--- src/rtl/fp32_mul_pkg.sv ---
// -----------------------------------------------------------------------------
// fp32_mul_pkg
//   Shared constants and types for the FP32 multiplier back end
//   (fp_mul_pack_round and its rounding incrementer fp_mul_rne).
//   Contents:
//     BIAS, EXP_FIELD_MAX, QNAN  - IEEE-754 single constants
//     EXP_W_DEF, SHIFT_CAP_DEF   - default internal exponent width and
//                                  maximum denormalization shift count
//     state_e                    - back-end FSM states
// -----------------------------------------------------------------------------
package fp32_mul_pkg;

  localparam int          BIAS          = 127;
  localparam int          EXP_FIELD_MAX = 255;
  localparam logic [31:0] QNAN          = 32'h7FC0_0000;

  // 10 signed bits cover the full internal range -171..382.
  localparam int EXP_W_DEF     = 10;
  localparam int SHIFT_CAP_DEF = 26;

  typedef enum logic [2:0] {
    ST_IDLE,
    ST_NORM,
    ST_DENORM,
    ST_ROUND,
    ST_OUT
  } state_e;

endpackage : fp32_mul_pkg

--- src/rtl/fp_mul_rne.sv ---
// -----------------------------------------------------------------------------
// fp_mul_rne
//   Combinational round-to-nearest-even incrementer.
//   Ports:
//     m        in  24  mantissa including hidden bit
//     g        in  1   guard bit (first bit below m)
//     s        in  1   sticky (OR of everything below g)
//     m25      out 25  rounded mantissa; bit 24 is the carry-out
//     inexact  out 1   any discarded bit was non-zero
// -----------------------------------------------------------------------------
module fp_mul_rne (
  input  logic [23:0] m,
  input  logic        g,
  input  logic        s,
  output logic [24:0] m25,
  output logic        inexact
);

  logic round_up;

  // Round up above the halfway point, or exactly at it when m is odd.
  assign round_up = g & (s | m[0]);
  assign m25      = {1'b0, m} + {24'b0, round_up};
  assign inexact  = g | s;

endmodule : fp_mul_rne

--- src/rtl/fp_mul_pack_round.sv ---
// -----------------------------------------------------------------------------
// fp_mul_pack_round
//   Back end of the FP32 multiplier. Takes the 48-bit mantissa product and
//   the operand exponent data, re-normalizes, denormalizes tiny results one
//   bit per cycle, rounds to nearest-even and packs an IEEE-754 single.
//
//   Configuration macro: FP_MUL_FTZ_EN
//     defined   - tiny results flush to signed zero (underflow+inexact),
//                 no DENORM state logic is built.
//     undefined - gradual underflow through the DENORM state.
//
//   Ports:
//     clk, rst_n                  clock, synchronous active-low reset
//     in_valid / in_ready         input handshake (ready only in IDLE)
//     in_prod[47:0]               mantissa product, point between 46 and 45
//     in_exp1/2[7:0]              raw biased exponent fields
//     in_shift1/2[4:0]            front-end leading-zero shift counts
//     in_sign, in_nan, in_inf     sign and upstream special classification
//     out_valid / out_ready       output handshake (held until accepted)
//     out_result[31:0]            packed FP32 result
//     out_overflow/underflow/inexact  exception flags
// -----------------------------------------------------------------------------
module fp_mul_pack_round
  import fp32_mul_pkg::*;
#(
  parameter int EXP_W     = EXP_W_DEF,
  parameter int SHIFT_CAP = SHIFT_CAP_DEF
) (
  input  logic        clk,
  input  logic        rst_n,
  input  logic        in_valid,
  output logic        in_ready,
  input  logic [47:0] in_prod,
  input  logic [7:0]  in_exp1,
  input  logic [7:0]  in_exp2,
  input  logic [4:0]  in_shift1,
  input  logic [4:0]  in_shift2,
  input  logic        in_sign,
  input  logic        in_nan,
  input  logic        in_inf,
  output logic        out_valid,
  input  logic        out_ready,
  output logic [31:0] out_result,
  output logic        out_overflow,
  output logic        out_underflow,
  output logic        out_inexact
);

  localparam logic signed [EXP_W-1:0] E_ONE       = EXP_W'(1);
  localparam logic signed [EXP_W-1:0] E_FIELD_MAX = EXP_W'(EXP_FIELD_MAX);
`ifndef FP_MUL_FTZ_EN
  // Below this exponent every mantissa bit would be shifted into sticky.
  localparam logic signed [EXP_W-1:0] E_COLLAPSE  = EXP_W'(1 - SHIFT_CAP);
`endif

  // Control / result state
  state_e      state_q, state_d;
  logic [31:0] result_q, result_d;
  logic        ovf_q, ovf_d;
  logic        unf_q, unf_d;
  logic        inx_q, inx_d;

  // Captured operand bundle
  logic [47:0] prod_q, prod_d;
  logic [7:0]  exp1_q, exp1_d, exp2_q, exp2_d;
  logic [4:0]  shift1_q, shift1_d, shift2_q, shift2_d;
  logic        sign_q, sign_d, nan_q, nan_d, inf_q, inf_d;

  // Working mantissa / exponent
  logic [23:0]             m_q, m_d;
  logic                    g_q, g_d, s_q, s_d;
  logic signed [EXP_W-1:0] e_q, e_d;

  // NORM-stage datapath
  logic [7:0]              eeff1, eeff2;
  logic signed [EXP_W-1:0] e_base, e_norm;
  logic [23:0]             m_norm;
  logic                    g_norm, s_norm;

  // ROUND-stage datapath
  logic [24:0]             m25;
  logic                    rne_inexact;
  logic [23:0]             m_rnd;
  logic signed [EXP_W-1:0] e_rnd;
  logic [7:0]              field_rnd;

  // A zero exponent field means a subnormal operand whose effective
  // exponent is 1; the front end already counted its leading zeros.
  always_comb begin
    eeff1  = (exp1_q == 8'd0) ? 8'd1 : exp1_q;
    eeff2  = (exp2_q == 8'd0) ? 8'd1 : exp2_q;
    e_base = EXP_W'(eeff1) + EXP_W'(eeff2) - EXP_W'(BIAS)
           - EXP_W'(shift1_q) - EXP_W'(shift2_q);
    if (prod_q[47]) begin
      m_norm = prod_q[47:24];
      g_norm = prod_q[23];
      s_norm = |prod_q[22:0];
      e_norm = e_base + E_ONE;
    end else begin
      m_norm = prod_q[46:23];
      g_norm = prod_q[22];
      s_norm = |prod_q[21:0];
      e_norm = e_base;
    end
  end

  fp_mul_rne u_rne (
    .m       (m_q),
    .g       (g_q),
    .s       (s_q),
    .m25     (m25),
    .inexact (rne_inexact)
  );

  // Carry out of rounding renormalizes; a subnormal that rounds up into
  // bit 23 picks up exponent 1 naturally since e_q is already 1.
  always_comb begin
    if (m25[24]) begin
      m_rnd = m25[24:1];
      e_rnd = e_q + E_ONE;
    end else begin
      m_rnd = m25[23:0];
      e_rnd = e_q;
    end
    field_rnd = m_rnd[23] ? e_rnd[7:0] : 8'd0;
  end

  always_comb begin
    // NOTE: every always_comb output gets a default first so no path can
    // leave it unassigned and infer a latch.
    state_d  = state_q;
    result_d = result_q;
    ovf_d    = ovf_q;
    unf_d    = unf_q;
    inx_d    = inx_q;
    prod_d   = prod_q;
    exp1_d   = exp1_q;
    exp2_d   = exp2_q;
    shift1_d = shift1_q;
    shift2_d = shift2_q;
    sign_d   = sign_q;
    nan_d    = nan_q;
    inf_d    = inf_q;
    m_d      = m_q;
    g_d      = g_q;
    s_d      = s_q;
    e_d      = e_q;

    unique case (state_q)
      ST_IDLE: begin
        if (in_valid) begin
          prod_d   = in_prod;
          exp1_d   = in_exp1;
          exp2_d   = in_exp2;
          shift1_d = in_shift1;
          shift2_d = in_shift2;
          sign_d   = in_sign;
          nan_d    = in_nan;
          inf_d    = in_inf;
          state_d  = ST_NORM;
        end
      end

      ST_NORM: begin
        m_d = m_norm;
        g_d = g_norm;
        s_d = s_norm;
        e_d = e_norm;
        if (nan_q) begin
          result_d = QNAN;
          {ovf_d, unf_d, inx_d} = 3'b000;
          state_d  = ST_OUT;
        end else if (inf_q) begin
          result_d = {sign_q, 8'hFF, 23'd0};
          {ovf_d, unf_d, inx_d} = 3'b000;
          state_d  = ST_OUT;
        end else if (prod_q == 48'd0) begin
          result_d = {sign_q, 31'd0};
          {ovf_d, unf_d, inx_d} = 3'b000;
          state_d  = ST_OUT;
`ifdef FP_MUL_FTZ_EN
        end else if (e_norm < E_ONE) begin
          result_d = {sign_q, 31'd0};
          {ovf_d, unf_d, inx_d} = 3'b011;
          state_d  = ST_OUT;
`else
        end else if (e_norm < E_COLLAPSE) begin
          m_d     = 24'd0;
          g_d     = 1'b0;
          s_d     = 1'b1;
          e_d     = E_ONE;
          state_d = ST_ROUND;
        end else if (e_norm < E_ONE) begin
          state_d = ST_DENORM;
`endif
        end else begin
          state_d = ST_ROUND;
        end
      end

`ifndef FP_MUL_FTZ_EN
      ST_DENORM: begin
        m_d = {1'b0, m_q[23:1]};
        g_d = m_q[0];
        s_d = s_q | g_q;
        e_d = e_q + E_ONE;
        if (e_q == '0) state_d = ST_ROUND;
      end
`endif

      ST_ROUND: begin
        if (e_rnd >= E_FIELD_MAX) begin
          result_d = {sign_q, 8'hFF, 23'd0};
          {ovf_d, unf_d, inx_d} = 3'b101;
        end else begin
          result_d = {sign_q, field_rnd, m_rnd[22:0]};
          ovf_d    = 1'b0;
          inx_d    = rne_inexact;
          // Tininess is judged on the unrounded mantissa.
          unf_d    = rne_inexact & ~m_q[23];
        end
        state_d = ST_OUT;
      end

      ST_OUT: begin
        if (out_ready) state_d = ST_IDLE;
      end

      default: state_d = ST_IDLE;
    endcase
  end

  // NOTE: sequential state uses non-blocking assignments only, so every flop
  // samples the pre-edge value of its _d regardless of statement order.
  always_ff @(posedge clk) begin
    if (!rst_n) begin
      state_q  <= ST_IDLE;
      result_q <= 32'd0;
      ovf_q    <= 1'b0;
      unf_q    <= 1'b0;
      inx_q    <= 1'b0;
    end else begin
      state_q  <= state_d;
      result_q <= result_d;
      ovf_q    <= ovf_d;
      unf_q    <= unf_d;
      inx_q    <= inx_d;
    end
  end

  // NOTE: datapath registers are left without reset; each is written in
  // IDLE or NORM before any state reads it.
  always_ff @(posedge clk) begin
    prod_q   <= prod_d;
    exp1_q   <= exp1_d;
    exp2_q   <= exp2_d;
    shift1_q <= shift1_d;
    shift2_q <= shift2_d;
    sign_q   <= sign_d;
    nan_q    <= nan_d;
    inf_q    <= inf_d;
    m_q      <= m_d;
    g_q      <= g_d;
    s_q      <= s_d;
    e_q      <= e_d;
  end

  assign in_ready      = (state_q == ST_IDLE);
  assign out_valid     = (state_q == ST_OUT);
  assign out_result    = result_q;
  assign out_overflow  = ovf_q;
  assign out_underflow = unf_q;
  assign out_inexact   = inx_q;

endmodule : fp_mul_pack_round

--- config.mk ---
export PLATFORM = asap7
export DESIGN_NAME = fp_mul_pack_round
export DESIGN_NICKNAME = d
export VERILOG_FILES = /design/src/rtl/fp32_mul_pkg.sv /design/src/rtl/fp_mul_rne.sv /design/src/rtl/fp_mul_pack_round.sv
export SDC_FILE = /design/constraint.sdc
export NUM_CORES = 1
export LEC_CHECK = 0
export ABC_AREA = 0
export BUFFER_PORTS_ARGS = -buffer_cell BUFx2_ASAP7_75t_R
export CAP_MARGIN = 20
export CELL_PAD_IN_SITES_DETAIL_PLACEMENT = 1
export CELL_PAD_IN_SITES_GLOBAL_PLACEMENT = 1
export CORE_MARGIN = 1.5
export CORE_UTILIZATION = 50
export CORNER = WC
export DETAILED_ROUTE_END_ITERATION = 16
export GPL_ROUTABILITY_DRIVEN = 1
export GPL_TIMING_DRIVEN = 0
export HOLD_SLACK_MARGIN = 3.0
export PLACE_DENSITY = 0.95
export SLEW_MARGIN = 20
export SYNTH_ARGS = -nofsm -noshare
export SYNTH_HDL_FRONTEND = slang
export SYNTH_SLANG_ARGS = --single-unit
--- constraint.sdc ---
# times in ps, capacitances in fF
create_clock -name clk -period 3170 [get_ports clk]
set_input_delay 317 -clock clk [delete_from_list [all_inputs] [get_ports clk]]
set_output_delay 317 -clock clk [all_outputs]
set_load 1 [all_outputs]
==> results of run 1 <==
[sequential cells by signal (all words and copies together), names as in the netlist, 3 cells and up]
signal / cells
exp2_q: 8
shift1_q: 5
out_result: 32
exp1_q: 8
state_q: 3
prod_q: 48
shift2_q: 5
e_q: 10
m_q: 24
[placed cells by master, fill, tap and decap left out, drive strengths merged, types with 10 or more instances in the layout]
cell,Yosys,routed
AND2,23,23
XNOR2,36,36
OA21,27,27
OR3,25,25
OR2,19,19
OA211,17,17
BUF,90,231
INV,111,116
OR4,14,14
FA,13,13
AO32,24,24
AND4,18,18
AO222,24,24
XOR2,10,10
NAND2,42,42
NOR2,94,94
AND3,26,26
AO21,112,112
OAI21,21,21
DFFHQN,151,151
[cell type report]
class	count	area, um2	share of cell area [%]
clock inverters	6	0.7436	0.5346
inverters	111	4.870	3.501
multi-input cells	597	65.46	47.07
plain buffers	90	6.765	4.864
clock buffers	24	5.365	3.857
repair buffers	117	8.529	6.132
flip-flops and latches	151	44.03	31.66
well taps	114	3.324	2.390
[stage by stage]
stage               utilization, %  hold slack, ps  instance area, um2  cells  setup slack (ps)
global placement             55.56           78.78               133.0   1180              1997
global route                 58.11           83.42               139.1   1210              1909
CTS                          58.11           79.90               139.1   1210              1951
floorplan                        -           74.49               121.1    949              2074
finish                       58.11           79.58               139.1   1210              1954
detailed placement           55.56           79.71               133.0   1180              1976
[per-layer routing]
layer	GRT usage [%]	part of all wire [%]
M2	21.82	38
M3	20.36	49
M4	3.794	9.7
M5	2.198	2.4
M6	0	0
M7	0	0
[kinds of logic after synthesis]
family | Yosys count
adders and majority gates | 14
buffers and inverters | 201
xor gates and xnor gates | 46
AOI/OAI and AO/OA | 253
and+or+nand+nor | 284
DFF | 151
[worst paths after layout]
check | to | start | depth (start not counted) | slack [ps]
setup / recovery | e_q[2]$_DFFE_PP_ | shift2_q[1]$_DFFE_PP_ | 18 | 1954
hold / removal | out_result[15]$_SDFFE_PN0P_ | out_result[15]$_SDFFE_PN0P_ | 1 | 80
setup reg to reg | e_q[2]$_DFFE_PP_ | shift2_q[1]$_DFFE_PP_ | 18 | 1954
hold reg to reg | out_result[15]$_SDFFE_PN0P_ | out_result[15]$_SDFFE_PN0P_ | 1 | 80
[critical path, cell delays in order, from the launching register on]
cell      delay, ps
DFFHQNx1        100
XOR2x2           64
FAx1             71
INVx1            32
FAx1            125
OAI21x1          37
OR4x1            62
BUFx2            48
FAx1             73
AND2x2           47
AO32x1           57
NOR3x1           36
OR5x1            73
OR4x1            80
OA211x2          59
OA31x2           49
NOR3x1           50
BUFx2            71
AO221x1          53
==> results.txt, run 1 <==
The run finished with clean final reports. The tools report the wire length on M3 as 1379 um. Prevailing post-synth register cell: DFFHQNx1. The ratio of final minimum period to clock period works out to 38.35%. The routed layout has 8841 vias.

The tools report the count of different cell masters after synthesis as 40. Setup repair after global routing left no endpoint under its margin. The total overflow left after global routing is 0. The logs give 0.5580 for the final weighted congestion in routability-driven placement and 0 for the remaining design rule violation count. The type of destination of the critical path was a flop. Summing the areas of all compound-gate instances in the mapped netlist gives 23.70% of the synthesized area.

Dividing the detail-routed via count by the number of cells gives 7.307. The number of fill cells came out at 1701. Buffers added to address setup during post-CTS repair amount to 0. The tools report the number of global-route vias before repair as 8571. The worst setup path is launched from a flop.

After detailed routing, the wire length on M2 is 1071 um. The hold-fix buffer count after cts was 0; the die boundary width was 18.56 um. The netlist area before placement was 121.1 um2. In this run the tightest slew margin relative to its limit is 42.22%.

Clock latency of the later-clocked register in the worst-skew pair: 126 ps. The logs give 0 for the number of nets with antenna violations after detailed routing and 344.6 um2 for the die outline area. The wire length reported by the detailed router came out at 2786 um. Summing the areas of all xor and xnor instances in the mapped netlist gives 6.091% of the synthesized area.

The tools report the core area as 239.3 um2. The run gives 0 as the hold violation total from the final report. Summed over all nets, wire length on M4 after detailed routing comes to 270 um. 118 I/O pins were placed. The arithmetic-cell share of the synthesized area counting full adders, half adders and majority gates is 2.299%. For the maximum achievable frequency, the log shows 822.6 MHz.

The area growth from synthesis to layout is 14.83%. Entering global routing, the biggest net connects 17 pins. Data arrives at the worst endpoint at 1316 ps.

The first global-routing pass estimated 4467 um of wire. The register clock-pin slew on the reported worst setup and hold paths is 23 ps. The largest family of logic cells by synthesized area was compound AO/OA/AOI/OAI gates. Average cell area after synthesis: 0.1276 um2. After routing, the total negative slack on setup checks comes to 0 ps. Of the cells placed in the final design, the portion with a size suffix greater than 1 is 36.86%. 0 antenna diodes ended up in the layout. Cell chosen for the clock root: BUFx4. The post-layout minimum cycle time came out at 1216 ps. Gates resized during post-CTS repair numbered 0.

The longest clock path from root to sink contains 2 buffers. Proportion of synthesized chip area in sequential cells: 36.35%. The logs give 3271 ps for the worst path required time and 50.61% for the initial core utilization. For this block, the initial DRC count from the detailed router was 179. Detailed placement finished with a half-perimeter wire length of 2134 um. Setup violations remaining at the end of the flow were counted as 0.

By area the synthesized netlist is led by DFFHQNx1 (36%), AO21x1 (8.0%), NOR2x1 (6.8%). The logs give 4 for the number of detailed-route iterations in the first pass and 151 for the number of clock sinks seen by CTS. The logs give 1 for the number of warnings printed during yosys synthesis and 949 for the number of standard cells after synthesis. The class of the most critical hold timing path is flop to flop.

The count of port buffers added during placement is 117. The global-route usage over all layers is 9.905%, and the number of violations of the max-capacitance limit is 0. In this run the worst path has a maximum fanout of 10. Of all cell types, the one taking the most synthesized area is DFFHQNx1.

The simple-gate share of the synthesized area works out to 21.95%. In this run, CTS created clock tree buffers numbering 17. The detail-routed net length per standard cell is 2.302 um. For the clock skew, the log shows 9.267 ps.

The commonest cells after synthesis are DFFHQNx1 (151), AO21x1 (111), INVx1 (110), NOR2x1 (94), BUFx2 (80). Classification of the worst setup path: flop to flop. The final number of max-transition violations was 0; the number of cell rows was 57. DFFHQNx1 is the most common cell in the netlist.

The fraction of registers with async set/reset works out to 0%. In this run, synthesis produced a sequential element count of 151. TritonCTS built the clock tree. At the end of the flow, the number of nets in the layout was 1179. The fraction of synthesized cell area taken by the top area cell type was 36.35%; the measured slew at the worst slew-check pin was 184.9 ps.

The number of H-tree levels is 4, and the die boundary height is 18.56 um. The number of nets in the synthesized netlist was 1043.
Power of run 1 is not shown: default switching activity piles up to over one toggle a cycle in this logic, so the estimate is an artifact.
==> run 2, diff against run 1 <==
--- a/config.mk
+++ b/config.mk
@@ -5,19 +5,19 @@
 export SDC_FILE = /design/constraint.sdc
 export NUM_CORES = 1
 export LEC_CHECK = 0
-export ABC_AREA = 0
+export ABC_AREA = 1
 export BUFFER_PORTS_ARGS = -buffer_cell BUFx2_ASAP7_75t_R
 export CAP_MARGIN = 20
 export CELL_PAD_IN_SITES_DETAIL_PLACEMENT = 1
 export CELL_PAD_IN_SITES_GLOBAL_PLACEMENT = 1
 export CORE_MARGIN = 1.5
-export CORE_UTILIZATION = 50
+export CORE_UTILIZATION = 42
 export CORNER = WC
 export DETAILED_ROUTE_END_ITERATION = 16
 export GPL_ROUTABILITY_DRIVEN = 1
 export GPL_TIMING_DRIVEN = 0
 export HOLD_SLACK_MARGIN = 3.0
-export PLACE_DENSITY = 0.95
+export PLACE_DENSITY = 0.88
 export SLEW_MARGIN = 20
 export SYNTH_ARGS = -nofsm -noshare
 export SYNTH_HDL_FRONTEND = slang
==> constraint.sdc (replaced) <==
# times in ps, capacitances in fF
create_clock -name clk -period 1100 [get_ports clk]
set_input_delay 110 -clock clk [delete_from_list [all_inputs] [get_ports clk]]
set_output_delay 110 -clock clk [all_outputs]
set_load 1 [all_outputs]
==> run 2 against run 1 <==
Sequential cell count unchanged. Via count shrank 3.2%. Clock skew increased by 0.99 ps. Area after synthesis up 4.4%. Design area is 4.0% higher. Clock-buffer cell count down 3. Final cell count up 7.2%.
==> results.txt, run 2 <==
The via count was 8560 (-3.2%); the number of nets in the synthesized netlist was 1115 (+6.9%). For the number of antenna cells inserted, the log shows 0 (unchanged). The tools report the cell chosen for the clock root as BUFx4. The tools report the global-route usage over all layers as 7.572% (-2.3 points). The number of vias per cell is 6.600 (-9.7%), and the maximum number of pins on one net before global-route repair is 17 (unchanged). Register with the highest flop count: prod_q. Among all flip-flop cells after synthesis, the most frequent one is DFFHQNx1. The largest driver fanout on the critical path was 10 (unchanged). After synthesis, the cell types taking the most area are DFFHQNx1 (35%), NAND2x1 (10%), OA21x2 (8.1%). The number of standard cells after synthesis came out at 1021 (+7.6%). The measured slew at the worst slew-check pin is 155.5 ps (-29.36 ps), and the count of different cell masters after synthesis is 37 (-7.5%). Die outline area: 414.3 um2 (+20%). The final number of max-transition violations was 0 (unchanged).

The commonest non-fill, non-tap cell in the layout is BUFx2. The tools report the detailed router's first-iteration violation count as 124 (-31%). The type of destination of the critical path was a flop.

The library cells used most frequently in the layout, excluding fill and tap cells, are BUFx2 (158), DFFHQNx1 (151), NAND2x1 (145). For the clock latency of the later-clocked register in the worst-skew pair, the log shows 126 ps (about the same). Family with the most delay on the worst path: buffers and inverters. The run gives 0 (unchanged) as the number of violations of the max-capacitance limit. The register area came out at 44.03 um2 (unchanged).

The cell accounting for the most synthesized area was DFFHQNx1. Core area: 294.9 um2 (+23%). The slowest cell on the critical path is FAx1.

Setup repair after global routing left no endpoint under its margin. The length of routed wiring on M2 is 1062 um (-0.84%). The run finished with clean final reports. The critical path in this run is classified as flop to flop. The post-layout minimum cycle time is 1039 ps (-176.4 ps), and the maximum clock path buffer count is 2 (unchanged). The run gives 2055 um (-3.7%) as the detailed placer's ending HPWL.

The run gives 0 (unchanged) as the number of nets with antenna violations after detailed routing. The final weighted congestion in routability-driven placement came out at 0.5391 (-3.4%). Counting stages on the worst path, the most repeated cell is INVx1.

The run gives 51.39% (+9.2 points) as the remaining max-slew budget at the tightest pin. The hold-fix buffer count after cts was 0 (unchanged); the count of buffer and inverter cells on the critical path was 8 (+5). The tools report the number of cell rows as 63 (+11%).

Worst path setup slack after routing: 60.78 ps (-1894 ps). The tools report the number of I/O pins as 118 (unchanged). The flip-flop count of the largest register after layout was 48 (unchanged). The clock skew is 10.26 ps (+0.9926 ps), and the data arrival time of the critical path is 1140 ps (-176 ps). The global-route wire length before repair is 4118 um (-7.8%), and the register clock-pin slew on the reported worst setup and hold paths is 25 ps (+2 ps). The number of clock sinks seen by CTS is 151 (unchanged), and the die boundary width is 20.36 um (+9.6%).

The logs give 126.5 um2 (+4.4%) for the netlist area before placement and 138.7 um2 (+4.3%) for the instance area at placement. The number of warnings printed during yosys synthesis was 1 (unchanged). The detail-routed net length per standard cell was 1.942 um (-16%). The min-delay analysis places its worst path in the category input pin to flop.

The share of layout cells above drive strength 1 works out to 33.90% (-3.0 points). The tools report the post-place setup slack as -19.77 ps (-1996 ps). The wire length reported by the detailed router came out at 2519 um (-9.6%). The startpoint class of the critical path is a flop.

The fraction of synthesized cell area taken by the top area cell type is 34.80% (-1.5 points). The tools report the residual overflow from global routing as 0 (unchanged). The number of detailed-route iterations in the first pass is 4 (unchanged). The routed wire length on M4 is 170 um (-37%). The run gives 0 (unchanged) as the hold violation total from the final report.

The proportion of synthesized chip area in sequential cells is 34.80% (-1.5 points), and the die boundary height is 20.36 um (+9.6%). The combined area of the multi-input logic cells was 73.05 um2 (+12%). The tools report the final setup violation count as 0 (unchanged). The average cell area after synthesis is 0.1239 um2 (-2.9%). The number of H-tree levels was 4 (unchanged); the TritonCTS buffer count was 17 (unchanged). Yosys instantiated no cell more often than DFFHQNx1. The run gives 0 (unchanged) as the post-cts gate resize count.

For the wire length on M3, the log shows 1200 um (-13%). Relative to the synthesized area, the layout overhead comes to 14.31%. For the final instance area, the log shows 144.6 um2 (+4.0%). Remaining design rule violation count: 0 (unchanged). TritonCTS built the clock tree.

Fraction of registers with async set/reset: 0% (unchanged). The critical path goes through INVx1 > FAx1 > INVx1 > FAx1 > XNOR2x2 > INVx1 > FAx1 > INVx1 > XOR2x2 > NAND3x1 > INVx1 > OAI21x1 > NOR2x1 > OAI21x1 > NOR2x1 > INVx1 > AND2x2 > OAI21x1 > NOR2x1 > INVx1 > BUFx3 > NAND2x1 > AOI21x1. The worst path required time is 1201 ps (-2070 ps), and the total of flip-flops plus latches after synthesis is 151 (unchanged).

The run gives 2002 (+18%) as the number of fill cells. The count of port buffers added during placement is 117 (unchanged), and the stage delay of the slowest cell on the critical path is 109 ps (-16 ps). Counting instances in the post-synthesis netlist gives the leading cell types as DFFHQNx1 (151), NAND2x1 (145), INVx1 (129), OA21x2 (101), NOR2x1 (94). The initial core utilization is 42.91% (-7.7 points).

The number of global-route vias before repair was 8459 (-1.3%); the count of nets after finishing was 1253 (+6.3%). The maximum achievable frequency is 962.3 MHz (+17%), and the ratio of final minimum period to clock period is 94.47% (+56 points).
[run 2: changes by cell type in the layout (fill, tap and decap cells not counted), moves of 24 or more]
cell     delta
AOI21x1    +54
AO222x2    -24
XNOR2x2    -31
BUFx2      -40
AO21x1     -44
OA21x2     +74
NAND2x1   +103
AO22x1     +26
AO32x1     -24
XOR2x2     +33
[run 2: worst paths after layout]
kind                       startpoint               endpoint  slack [ps]  cells after the start
setup / recovery  exp1_q[2]$_DFFE_PP_       e_q[9]$_DFFE_PP_          61                     23
hold / removal           in_shift1[0]  shift1_q[0]$_DFFE_PP_          19                      2
setup reg to reg  exp1_q[2]$_DFFE_PP_       e_q[9]$_DFFE_PP_          61                     23
hold reg to reg   prod_q[0]$_DFFE_PP_    prod_q[0]$_DFFE_PP_          97                      2
[run 2: routing by layer]
metal  track usage, %  part of all wire (%)
M2              17.80                    42
M3              14.98                    48
M4              2.051                   6.7
M5              2.073                   3.4
M6                  0                     0
M7                  0                     0
[run 2: worst register-to-register path, stage by stage (launching register included)]
cell and delay (ps):
DFFHQNx1 98, INVx1 37, FAx1 90, INVx1 30, FAx1 110, XNOR2x2 63
INVx1 22, FAx1 36, INVx1 32, XOR2x2 61, NAND3x1 36, INVx1 29
OAI21x1 21, NOR2x1 29, OAI21x1 30, NOR2x1 26, INVx1 20, AND2x2 35
OAI21x1 19, NOR2x1 31, INVx1 56, BUFx3 61, NAND2x1 23, AOI21x1 19
[run 2: final cells by class]
class	count	share of cell area [%]
sequential	151	30.45
buffer	46	2.581
clock inverter	10	0.8166
multi-input combinational	694	50.51
timing repair buffer	119	6.009
tap	126	2.541
inverter	130	3.942
clock buffer	21	3.156
[run 2: logic make-up (layout without fill, tap and decap cells)]
kind of cell / after synthesis / count (layout) / share of synthesized area [%]
AOI/OAI and AO/OA: 288 / 288 / 24.36
xor gates and xnor gates: 48 / 48 / 6.085
adders and majority gates: 13 / 13 / 2.097
buffers and inverters: 176 / 326 / 7.456
DFF: 151 / 151 / 34.80
and+or+nand+nor: 345 / 345 / 25.19
[run 2: repair_timing]
item,in CTS,in global routing
pin swaps,1,1
setup buffers,1,1
endpoints found under the setup margin,30,30
[run 2: per-stage QoR]
step                      utilization (%)  hold slack (ps)  cells  setup TNS (ps)
after global placement              47.05            96.57   1264          -17.57
final                               49.05            19.09   1297               0
after global routing                49.05            11.37   1297               0
after floorplan                         -            94.20   1021               0
after CTS                           49.02            14.14   1296               0
after detailed placement            47.05            96.92   1264          -282.8
Power of run 2 is left out for the same reason.
==> run 3, diff against run 2 <==
--- a/config.mk
+++ b/config.mk
@@ -18,6 +18,7 @@
 export GPL_TIMING_DRIVEN = 0
 export HOLD_SLACK_MARGIN = 3.0
 export PLACE_DENSITY = 0.88
+export REMOVE_ABC_BUFFERS = 1
 export SLEW_MARGIN = 20
 export SYNTH_ARGS = -nofsm -noshare
 export SYNTH_HDL_FRONTEND = slang
==> run 3 against run 2 <==
Core utilization grew 0.67 points. Sequential share of layout area shrank 0.40 points. Via count shrank 1.2%.
==> results.txt, run 3 (synthesis results as in run 2) <==
The run finished with clean final reports. The register with the most flip-flops in the final layout is prod_q. The post-layout minimum cycle time was 1040 ps (+1.255 ps); the residual overflow from global routing was 0 (unchanged).

The path with the worst hold slack has its endpoint at shift2_q[3]$_DFFE_PP_. The commonest non-fill, non-tap cell in the layout was DFFHQNx1. The number of global-route vias before repair is 8465 (+0.071%), and the depth of the worst register-to-register path is 22 (-4.3%).

The flip-flop count of the largest register after layout works out to 48 (unchanged). In this run the worst hold path is classified as input pin to flop. The global-route wire length before repair is 4041 um (-1.9%), and the count of nets after finishing is 1246 (-0.56%). The die outline area came out at 414.3 um2 (unchanged). The die boundary width was 20.36 um (unchanged).

The wire length reported by the detailed router came out at 2488 um (-1.2%). For the detailed router's first-iteration violation count, the log shows 129 (+4.0%). The startpoint of the lowest-slack register-to-register path is exp1_q[2]$_DFFE_PP_. The run gives 1290 (-0.54%) as the non-filler instance count after layout.

The logs give 0 (unchanged) for the remaining design rule violation count and 961.1 MHz (-0.12%) for the maximum achievable frequency. The logs give 1139 ps (about the same) for the data arrival time of the critical path and 0 (unchanged) for the final number of max-transition violations. Worst path required time: 1198 ps (-3 ps). The measured slew at the worst slew-check pin is 207.1 ps (+51.54 ps), and the number of violations of the max-capacitance limit is 0 (unchanged). The ratio of final minimum period to clock period was 94.59% (+0.11 points). For the hold violation total from the final report, the log shows 0 (unchanged). The die boundary height came out at 20.36 um (unchanged).

Number of detailed-route iterations in the first pass: 3 (-1). The post-cts gate resize count came out at 0 (unchanged). The type of destination of the critical path was a flop.

The tools report the startpoint of the lowest-slack hold path as in_shift2[3]. Reg-to-reg critical path endpoint: m_q[6]$_DFFE_PP_. The largest driver fanout on the critical path was 20 (+10); the via count was 8455 (-1.2%).

In the layout the commonest cells are DFFHQNx1 (150), NAND2x1 (145), INVx1 (125). The register clock-pin slew on the reported worst setup and hold paths was 24 ps (about the same). The tools report the number of H-tree levels as 4 (unchanged).

The maximum number of pins on one net before global-route repair was 22 (+5); the number of clock sinks seen by CTS was 151 (unchanged). The detail-routed net length per standard cell works out to 1.929 um (-0.69%). The clock skew came out at 8.862 ps (-1.397 ps). For the TritonCTS buffer count, the log shows 17 (unchanged). TritonCTS built the clock tree.

From synthesis to final layout, the design area changed by 15.88%. The number of vias per cell came out at 6.554 (-0.69%). The core area is 294.9 um2 (unchanged), and the number of cell rows is 63 (unchanged). For the remaining max-slew budget at the tightest pin, the log shows 35.29% (-16 points).

The initial core utilization is 42.91% (unchanged). The tree is rooted in a BUFx4. The logs give 60 ps (about the same) for the register-to-register setup slack and 0 (unchanged) for the number of antenna cells inserted.

The run gives 118 (unchanged) as the number of I/O pins. The number of cells traversed by the worst hold path was 2 (unchanged). The startpoint class of the critical path was a flop. The number of placed cells counting well taps came out at 1256 (-0.63%). The final weighted congestion in routability-driven placement is 0.5333 (-1.1%), and the maximum clock path buffer count is 2 (unchanged). The share of layout cells above drive strength 1 was 33.93% (about the same); the count of port buffers added during placement was 117 (unchanged). The detailed placer's ending HPWL is 1981 um (-3.6%).

The final setup violation count came out at 0 (unchanged). Setup repair after global routing left no endpoint under its margin. The global-route usage over all layers came out at 7.364% (-0.21 points).

The clock latency of the later-clocked register in the worst-skew pair was 123 ps (-3 ps); the number of nets with antenna violations after detailed routing was 0 (unchanged). The worst setup path is of the flop to flop kind.
[run 3: area by class of cell]
cell class / count / area, um2
fill: 1998 / 148.2
multi-input combinational: 694 / 73.05
sequential: 151 / 44.05
timing repair buffer: 158 / 13.95
inverter: 130 / 5.803
clock buffer: 25 / 5.570
tap: 126 / 3.674
clock inverter: 6 / 0.5103
[run 3: worst max path at each step]
stage	start	end	slack, ps	depth (start not counted)
floorplan	state_q[2]$_SDFFE_PN0P_	exp1_q[1]$_DFFE_PP_	-24	4
global placement	state_q[2]$_SDFFE_PN0P_	prod_q[5]$_DFFE_PP_	-215	4
detailed placement	shift1_q[1]$_DFFE_PP_	m_q[15]$_DFFE_PP_	-26	17
CTS	exp1_q[2]$_DFFE_PP_	m_q[6]$_DFFE_PP_	5	18
global route	exp1_q[2]$_DFFE_PP_	m_q[6]$_DFFE_PP_	3	22
finish	exp1_q[2]$_DFFE_PP_	m_q[6]$_DFFE_PP_	60	22
[run 3: repair_timing]
action	4_1_cts	5_1_grt
pin swaps	1	1
setup endpoints to repair	19	35
hold buffers	0	0
setup buffers	1	2
[run 3: through the flow]
| stage | hold WS, ps | area, um2 | util, % | setup WS, ps | TNS (ps) |
|---|---|---|---|---|---|
| floorplan | 94.20 | 122.8 | - | -24.31 | -1556 |
| CTS | 18.64 | 146.4 | 49.67 | 5.074 | 0 |
| detailed placement | 96.66 | 140.3 | 47.58 | -25.93 | -382.3 |
| finish | 22.56 | 146.6 | 49.72 | 59.52 | 0 |
| global placement | 96.11 | 135.0 | 45.78 | -215.0 | -18553 |
| global route | 14.16 | 146.6 | 49.72 | 3.296 | 0 |
[run 3: critical path: stages, from the launching register on]
cell	delay (ps)
DFFHQNx1	96
INVx1	35
FAx1	88
INVx1	28
FAx1	116
XNOR2x2	66
INVx1	23
FAx1	35
INVx1	34
XOR2x2	61
NAND3x1	36
INVx1	29
OAI21x1	22
NOR2x1	30
OAI21x1	29
NOR2x1	25
INVx1	19
AND2x2	35
OAI21x1	19
NOR2x1	34
INVx2	63
BUFx6f	55
AO21x1	32
[run 3: metal layers]
| layer | vias up | track usage (%) | routed length [um] |
|---|---|---|---|
| M7 | - | 0 | 0 |
| M6 | 0 | 0 | 0 |
| M5 | 0 | 2.024 | 77 |
| M4 | 59 | 2.766 | 212 |
| M3 | 297 | 14.61 | 1180 |
| M2 | 4552 | 16.55 | 1017 |
| M1 | 3547 | - | - |
Power of run 3 is left out for the same reason.
